--- config.mk ---
export PLATFORM = ihp-sg13g2
export DESIGN_NAME = fetch_stage
export DESIGN_NICKNAME = d
export VERILOG_FILES = /design/src/rtl/fetch_stage.sv
export SDC_FILE = /design/constraint.sdc
export NUM_CORES = 1
export LEC_CHECK = 0
export BUFFER_PORTS_ARGS = -buffer_cell sg13g2_buf_4
export CAP_MARGIN = 10
export CORE_MARGIN = 20
export CORE_UTILIZATION = 49
export DETAILED_ROUTE_END_ITERATION = 16
export GPL_TIMING_DRIVEN = 0
export PLACE_DENSITY = 0.9
export SYNTH_ARGS = -nofsm -noshare
export SYNTH_HDL_FRONTEND = slang
export SYNTH_SLANG_ARGS = --single-unit
--- constraint.sdc ---
create_clock -name clk -period 1.29 [get_ports clk]
set_input_delay 0.0645 -clock clk [delete_from_list [all_inputs] [get_ports clk]]
set_output_delay 0.0645 -clock clk [all_outputs]
set_load 0.05 [all_outputs]
--- src/rtl/fetch_stage.sv ---
// fetch_stage
//   Instruction-fetch stage of the RV32I core. Owns the PC, drives the
//   combinational instruction-memory address, and captures the returned
//   instruction (with its PC) into the IF/ID pipeline register. Handles
//   stall, control-flow redirect, misaligned-target trap and EBREAK halt.
//
// Ports
//   clk            core clock, all state updates on rising edge
//   rst            synchronous active-high reset
//   imem_addr      byte address to instruction memory (equals PC register)
//   imem_instr     instruction returned for imem_addr in the same cycle
//   stall          downstream not ready: hold PC and IF/ID register
//   redirect       taken branch/jump/trap-return from a later stage
//   redirect_pc    redirect target byte address
//   id_valid       IF/ID register holds a real instruction
//   id_instr       registered instruction
//   id_pc          registered PC of id_instr
//   id_misaligned  IF/ID entry is a misaligned-fetch trap marker
//   halted         fetch FSM is in HALTED
//   fetch_count    number of valid entries written to IF/ID
module fetch_stage #(
    parameter logic [31:0] RESET_PC     = 32'h0000_0000,
    parameter logic [31:0] NOP_INSTR    = 32'h0000_0013,
    parameter logic [31:0] EBREAK_INSTR = 32'h0010_0073
) (
    input  logic        clk,
    input  logic        rst,
    output logic [31:0] imem_addr,
    input  logic [31:0] imem_instr,
    input  logic        stall,
    input  logic        redirect,
    input  logic [31:0] redirect_pc,
    output logic        id_valid,
    output logic [31:0] id_instr,
    output logic [31:0] id_pc,
    output logic        id_misaligned,
    output logic        halted,
    output logic [31:0] fetch_count
);

    typedef enum logic {
        RUN    = 1'b0,
        HALTED = 1'b1
    } state_t;

    state_t      r_state;
    logic [31:0] r_pc;
    logic        r_id_valid;
    logic [31:0] r_id_instr;
    logic [31:0] r_id_pc;
    logic        r_id_mis;
    logic [31:0] r_fetch_count;

    state_t      w_state_nxt;
    logic [31:0] w_pc_nxt;
    logic        w_id_valid_nxt;
    logic [31:0] w_id_instr_nxt;
    logic [31:0] w_id_pc_nxt;
    logic        w_id_mis_nxt;
    logic [31:0] w_fetch_count_nxt;
    logic [31:0] w_target;

    // Bit 0 of a redirect target is always dropped; bit 1 flags a misaligned word fetch.
    assign w_target = {redirect_pc[31:1], 1'b0};

    always_ff @(posedge clk) begin
        if (rst) begin
            r_state       <= RUN;
            r_pc          <= RESET_PC;
            r_id_valid    <= 1'b0;
            r_id_instr    <= NOP_INSTR;
            r_id_pc       <= '0;
            r_id_mis      <= 1'b0;
            r_fetch_count <= '0;
        end else begin
            r_state       <= w_state_nxt;
            r_pc          <= w_pc_nxt;
            r_id_valid    <= w_id_valid_nxt;
            r_id_instr    <= w_id_instr_nxt;
            r_id_pc       <= w_id_pc_nxt;
            r_id_mis      <= w_id_mis_nxt;
            r_fetch_count <= w_fetch_count_nxt;
        end
    end

    always_comb begin
        w_state_nxt       = r_state;
        w_pc_nxt          = r_pc;
        w_id_valid_nxt    = r_id_valid;
        w_id_instr_nxt    = r_id_instr;
        w_id_pc_nxt       = r_id_pc;
        w_id_mis_nxt      = r_id_mis;
        w_fetch_count_nxt = r_fetch_count;

        if (redirect) begin
            // Redirect overrides stall; a misaligned target still lands its trap marker.
            w_pc_nxt       = w_target;
            w_id_valid_nxt = 1'b0;
            w_id_instr_nxt = NOP_INSTR;
            w_id_mis_nxt   = 1'b0;
            w_state_nxt    = RUN;
            if (w_target[1]) begin
                w_state_nxt       = HALTED;
                w_id_valid_nxt    = 1'b1;
                w_id_mis_nxt      = 1'b1;
                w_id_pc_nxt       = w_target;
                w_fetch_count_nxt = r_fetch_count + 32'd1;
            end
        end else if (!stall) begin
            unique case (r_state)
                RUN: begin
                    w_id_instr_nxt    = imem_instr;
                    w_id_pc_nxt       = r_pc;
                    w_id_valid_nxt    = 1'b1;
                    w_id_mis_nxt      = 1'b0;
                    w_fetch_count_nxt = r_fetch_count + 32'd1;
                    if (imem_instr == EBREAK_INSTR) begin
                        w_state_nxt = HALTED;
                    end else begin
                        w_pc_nxt = r_pc + 32'd4;
                    end
                end
                HALTED: begin
                    w_id_valid_nxt = 1'b0;
                    w_id_instr_nxt = NOP_INSTR;
                    w_id_mis_nxt   = 1'b0;
                end
                default: ;
            endcase
        end
    end

    assign imem_addr     = r_pc;
    assign id_valid      = r_id_valid;
    assign id_instr      = r_id_instr;
    assign id_pc         = r_id_pc;
    assign id_misaligned = r_id_mis;
    assign halted        = (r_state == HALTED);
    assign fetch_count   = r_fetch_count;

endmodule

==> results of run 1 <==
[layer usage]
layer	GRT usage (%)	share of wire, %	wire length, um
Metal5	0	0.48	210
Metal4	1.71	13	5610
Metal3	19.1	39	17200
Metal2	35.0	47	20800
[Yosys cell counts, drive strengths merged]
cell	instances
dfrbpq	129
nor2	116
a21oi	76
nand2	72
buf	63
nor3	46
a22oi	41
o21ai	41
nand3	21
nand4	20
and3	19
and2	17
xor2	17
nor4	16
inv	14
nand2b	13
xnor2	12
nor2b	9
and4	8
a221oi	6
or2	6
mux2	3
or3	3
a21o	2
nand3b	2
or4	1
tiehi	1
tielo	1
[layout make-up]
cell class / instances / area [sq um] / share of cell area, %
plain buffers: 56 / 628 / 3.11
clock buffers: 57 / 1560 / 7.74
clock inverters: 1 / 5.44 / 0.0270
inverters: 14 / 76.2 / 0.377
multi-input cells: 567 / 5700 / 28.2
flip-flops and latches: 129 / 6370 / 31.5
tie cells: 131 / 951 / 4.71
repair buffers: 375 / 4910 / 24.3
[per-stage QoR]
step / instance area [sq um] / setup slack (ns)
floorplan: 13500 / -0.216
global placement: 16300 / -0.256
detailed placement: 16700 / -0.617
CTS: 19600 / -0.177
global route: 20200 / -0.253
finish: 20200 / -0.229
[registers in the layout, indices dropped and copies added, names as in the netlist]
signal	count
id_instr	32
id_valid	1
id_misaligned	1
halted	1
id_pc	31
fetch_count	32
imem_addr	31
[report_power, final]
| group | switching [mW] | internal [mW] |
|---|---|---|
| Clock | 1.59 | 3.74 |
| Combinational | 0.839 | 0.563 |
| Sequential | 0.0953 | 5.61 |
[what timing repair did]
action                     CTS  global route
pin swaps                   34            46
setup endpoints to repair   60            72
hold endpoints to repair    82             0
resized for setup           32            57
setup buffers               41            36
hold buffers                61             0
[cell families (layout without fill, tap and decap cells)]
group | Yosys count | count (layout) | synth area share (%)
other cells | 2 | 131 | 0.117
mux | 3 | 3 | 0.437
buf+inv | 77 | 503 | 6.06
simple gates | 369 | 369 | 26.2
xor+xnor | 29 | 29 | 3.38
compound gates | 166 | 166 | 13.0
flops | 129 | 129 | 50.7
[path summary, 6_finish.rpt]
kind | startpoint | to | slack (ns) | cells past startpoint
max | imem_addr[22] | imem_addr[30] | -0.23 | 9
min | redirect_pc[22] | id_pc[22] | 0.02 | 5
max reg2reg | imem_addr[22] | imem_addr[30] | -0.23 | 9
min reg2reg | id_valid | id_valid | 0.31 | 2
[worst register-to-register path, stage delays in order (launching register included)]
cell and delay (ns):
dfrbpq_1 0.26, nand4_1 0.13, buf_2 0.12, nor3_2 0.17, nand3_1 0.16, buf_4 0.12, or2_1 0.12, buf_1 0.09
nor3_1 0.16, nor3_2 0.06
==> metrics.txt, run 1 <==
outcome=finished with violations; failing checks=max-fanout violations, negative setup slack; Starting Density=between 50% and 60%; TNS Setup=-2.88 ns; die area=slightly below 0.04 sq mm; max-fanout violation count=1; Syn Area/Cell=between 15 and 20 sq um; most frequent cells in the layout=buf_4 (208), buf_1 (133), tiehi (129), nor2_1 (105), dfrbpq_1 (103); initial antenna violation count=0; Critical Path End Type=register; Hold WC Path Type=input port to register; Vias=between 8000 and 9000; slowest stage cell, crit path=dfrbpq_1; Area contributors post-synth=dfrbpq_1 (51%), nor2_1 (6.6%), a21oi_1 (5.5%); mapped cell area=0.0125 sq mm; Max-Cap Viols=0; Skew-Pair Late Insertion Delay=roughly 0.37 ns; CTS Buf Count=49; Yosys warning count=1; TritonCTS clock tree=built; Longest Clk Path Bufs=3; pwr dens=slightly above 600 mW/mm^2; Yosys cell types=36; die height=199 um; worst endpoint required time=~1.5 ns; worst setup path class=register to register; Placer Congestion=0.557; Seq/Total Area, Yosys=roughly half; drt wl/cell=between 30 and 40 um; crit path cell chain=nand4_1 -> buf_2 -> nor3_2 -> nand3_1 -> buf_4 -> or2_1 -> buf_1 -> nor3_1 -> nor3_2; Area Growth Syn to Fin=62.1%; maximum vdd drop=approximately 14 mV; Ports=roughly 200; Crit path top cell by count=nor3_2; most common cell after layout, fill and taps aside=buf_4; die width=199 um; Fill cells=812; Synth top area share=50.7%; WHS=around 0.019 ns; crit-path max FO=7; first-pass GRT wire length=59500 um; Final Util=roughly four fifths; fin cells=~1300; nets@finish=about 1400; DRC=0; CTS sink cnt=129; final hold vios=0; period utilization=118%; layout cell share with drive strength beyond 1=between 20% and 30%; CTS root buf=buf_8; static leakage=between 400 and 500 nW; CP arrival=about 1.8 ns; drt first pass iters=5; #FFs+latches synth=129; core box area=about 0.025 sq mm; Worst slew margin=just under 90%; ant diodes=0; Initial DRC Count=~760; crit-path max cell delay=about 0.26 ns; dpl cells=1143; Port Buf Inserts=slightly below 200; RSZ-0062 raised after global routing=yes; Pwr Total=~12 mW; overall routing resource usage=a little over an eighth; vias in the first global route=around 7700; dpl hpwl=27200 um; Max H-tree Level=5; GR Overflow Total=0; largest net degree at the start of global routing=17; WL final=between 40000 and 50000 um; fmax=roughly 660 MHz; Final Worst Setup Slack=-0.229 ns; Reg clk slew, reported paths=around 0.030 ns; crit path buf inv count=3; synthesized netlist cell count=between 700 and 800; cell accounting for the most synthesized area=dfrbpq_1; CP top delay family=simple AND/OR/NAND/NOR gates; min Tclk post-route=1.52 ns; Critical Path Start Type=register; Max Slew Vio Count=0; Setup Skew=0.00997 ns; site row count=between 40 and 50; Vias/cell=between 6 and 7; final setup fails=32; Antenna Violating Nets Remaining=0; tap cells=0; Slew @ Worst Pin=0.310 ns
(Power assumes the default switching activity.)
==> inputs of run 2 (changes only) <==
--- a/config.mk
+++ b/config.mk
@@ -8,10 +8,10 @@
 export BUFFER_PORTS_ARGS = -buffer_cell sg13g2_buf_4
 export CAP_MARGIN = 10
 export CORE_MARGIN = 20
-export CORE_UTILIZATION = 49
+export CORE_UTILIZATION = 58
 export DETAILED_ROUTE_END_ITERATION = 16
 export GPL_TIMING_DRIVEN = 0
-export PLACE_DENSITY = 0.9
+export PLACE_DENSITY = 0.95
 export SYNTH_ARGS = -nofsm -noshare
 export SYNTH_HDL_FRONTEND = slang
 export SYNTH_SLANG_ARGS = --single-unit
==> constraint.sdc (replaced) <==
create_clock -name clk -period 1.8 [get_ports clk]
set_input_delay 0.09 -clock clk [delete_from_list [all_inputs] [get_ports clk]]
set_output_delay 0.09 -clock clk [all_outputs]
set_load 0.05 [all_outputs]
==> run 2 against run 1 <==
Sequential share of layout area rose by 1.8 points. Critical endpoint is now id_pc[9]. Core utilization increased by 8.2 points. Critical path type unchanged. Fmax down 15%. Clock power shrank 28%. Design area is 6.1% lower. Register-to-register slack gained 0.24 ns. Global-route usage rose by 4.8 points. First-iteration DRC count rose by 57%. Combinational power fell by 30%. Highest routed layer unchanged. The flow finishes with violations (max-fanout violations).
==> metrics.txt, run 2 (synthesis gave the netlist of run 1 again) <==
outcome=finished with violations; failing checks=max-fanout violations; CP arrival=1.98 ns (+0.21 ns); Crit path top cell by count=buf_1; Reg clk slew, reported paths=0.03 ns (about the same); crit-path max FO=8 (+1); GR Overflow Total=0 (unchanged); largest net degree at the start of global routing=17 (unchanged); Post-DP Area=0.0165 sq mm (-0.72%); sw power=1.90 mW (-25%); crit path cell chain=or3_1 -> buf_1 -> buf_1 -> nand2_1 -> buf_1 -> buf_2 -> nor2_1 -> nor3_1; Metal4 wire len=8060 um (+44%); Ports=199 (unchanged); CTS sink cnt=129 (unchanged); final instance area=0.0190 sq mm (-6.1%); die width=187 um (-6.5%); Clk pwr share=43.1% (+0.2 points); dpl hpwl=28100 um (+3.2%); WL Metal3=18400 um (+7.2%); pwr dens=470 mW/mm^2 (-24%); drt first pass iters=5 (unchanged); Starting Density=59.2% (+8.6 points); core box area=0.0210 sq mm (-15%); Max H-tree Level=5 (unchanged); Vias/cell=7.13 (+13%); Antenna Violating Nets Remaining=0 (unchanged); Skew-Pair Late Insertion Delay=0.38 ns (about the same); layout cell share with drive strength beyond 1=23.1% (-5.4 points); Area Growth Syn to Fin=52.2%; Critical Path End Type=register; Setup Skew=0.0136 ns (+0.00367 ns); TritonCTS clock tree=built; sequential share of power=45.9% (about the same); worst endpoint required time=2.00 ns (+0.46 ns); Sw Ratio=21.3% (+0.98 points); WL final=48600 um (+11%); TNS Setup=0 ns (+2.88 ns); Initial DRC Count=1195 (+57%); period utilization=99.1% (-19 points); crit path buf inv count=4 (+1); static leakage=340 nW (-31%); worst setup path class=register to register; fmax=560 MHz (-15%); most frequent cells in the layout=buf_4 (204), tiehi (129), dfrbpq_1 (126), nor2_1 (113), buf_1 (82); site row count=38 (-7.3%); drt wl/cell=38.9 um (+18%); Longest Clk Path Bufs=3 (unchanged); die area=0.0348 sq mm (-13%); Vias=8901 (+6.0%); WL Metal2=21800 um (+4.7%); DRC=0 (unchanged); Crit. Startpoint=halted; ant diodes=0 (unchanged); first-pass GRT wire length=68400 um (+15%); Max-Cap Viols=0 (unchanged); die height=187 um (-6.5%); vias in the first global route=8288 (+7.5%); slowest stage cell, crit path=dfrbpq_1; Hold WC Path Type=input port to register; crit-path max cell delay=0.29 ns (+0.03 ns); reg-to-reg critical path startpoint=halted; max-fanout violation count=1 (unchanged); Port Buf Inserts=194 (unchanged); Critical Path Start Type=register; tap cells=0 (unchanged); final hold vios=0 (unchanged); HP Start=redirect_pc[19]; Placer Congestion=0.577 (+3.5%); initial antenna violation count=0 (unchanged); uppermost routed layer=Metal5; Worst slew margin=84.4% (-3.2 points); Max Slew Vio Count=0 (unchanged); final setup fails=0 (-100%); min Tclk post-route=1.78 ns (+0.265 ns); Internal Power=7.03 mW (-29%); RSZ-0062 raised after global routing=no; overall routing resource usage=18.2% (+4.8 points); Slew @ Worst Pin=0.390 ns (+0.0797 ns); CTS root buf=buf_8; most common cell after layout, fill and taps aside=buf_4; CP top delay family=buffers and inverters; maximum vdd drop=6.80 mV (-51%); nets@finish=1318 (-5.2%); Logic pwr share=11.0% (-0.3 points); CTS Buf Count=49 (unchanged)
==> run 2: cell count changes in the layout (fill, tap and decap cells not counted), sizes merged <==
cell	delta
dlygate4sd3	-9
buf	-72
==> run 2: power by group through the flow <==
| stage | Clock (mW) | Combinational (mW) | Sequential, mW |
|---|---|---|---|
| 4_1_cts | 3.73 | 0.915 | 4.08 |
| 5_1_grt | 3.95 | 1.03 | 4.10 |
| 3_3_place_gp | 0 | 0.780 | 4.10 |
| 6_report | 3.84 | 0.985 | 4.09 |
| 3_5_place_dp | 0 | 0.827 | 4.11 |
| 2_1_floorplan | 0 | 0.286 | 4.27 |
==> run 2: worst paths after layout <==
kind	end	slack, ns	depth (start not counted)
setup / recovery	id_pc[9]	0.02	8
hold / removal	imem_addr[19]	0.008	3
setup reg to reg	id_pc[9]	0.02	8
hold reg to reg	id_pc[28]	0.31	2
==> run 2: worst min-delay path, cell delays in order <==
cell,delay [ns]
buf_4,0.06
a22oi_1,0.08
a21oi_1,0.09
==> run 2: area by class of cell <==
cell class | count | area (sq um)
buffer | 63 | 679
clock inverter | 1 | 5.44
sequential | 129 | 6330
clock buffer | 49 | 1500
fill | 537 | 2060
multi-input combinational | 567 | 5390
tie | 131 | 951
inverter | 14 | 76.2
timing repair buffer | 295 | 4040
==> run 2: what timing repair did <==
action,in CTS,in global routing
resized for setup,1,11
hold endpoints to repair,53,1
setup buffers,0,4
hold buffers,51,1
setup endpoints to repair,9,28
pin swaps,1,4
==> run 2: per-stage QoR <==
step	hold WS (ns)	total power, mW	utilization (%)	setup WS (ns)	instances
floorplan	0.201	4.56	-	0.181	904
CTS	0.00233	8.73	89.8	0.0189	1244
finish	0.00844	8.92	90.2	0.0158	1249
detailed placement	0.287	4.93	78.6	-0.368	1143
global placement	0.282	4.88	77.1	0.283	1098
global route	0.0000734	9.07	90.2	0.00967	1249
==> run 2: routing by layer <==
layer   track usage, %  vias to the layer above
Metal5          0.0617                        -
Metal4            4.81                       60
Metal3            24.5                     1009
Metal2            46.4                     4189
Metal1               -                     3643
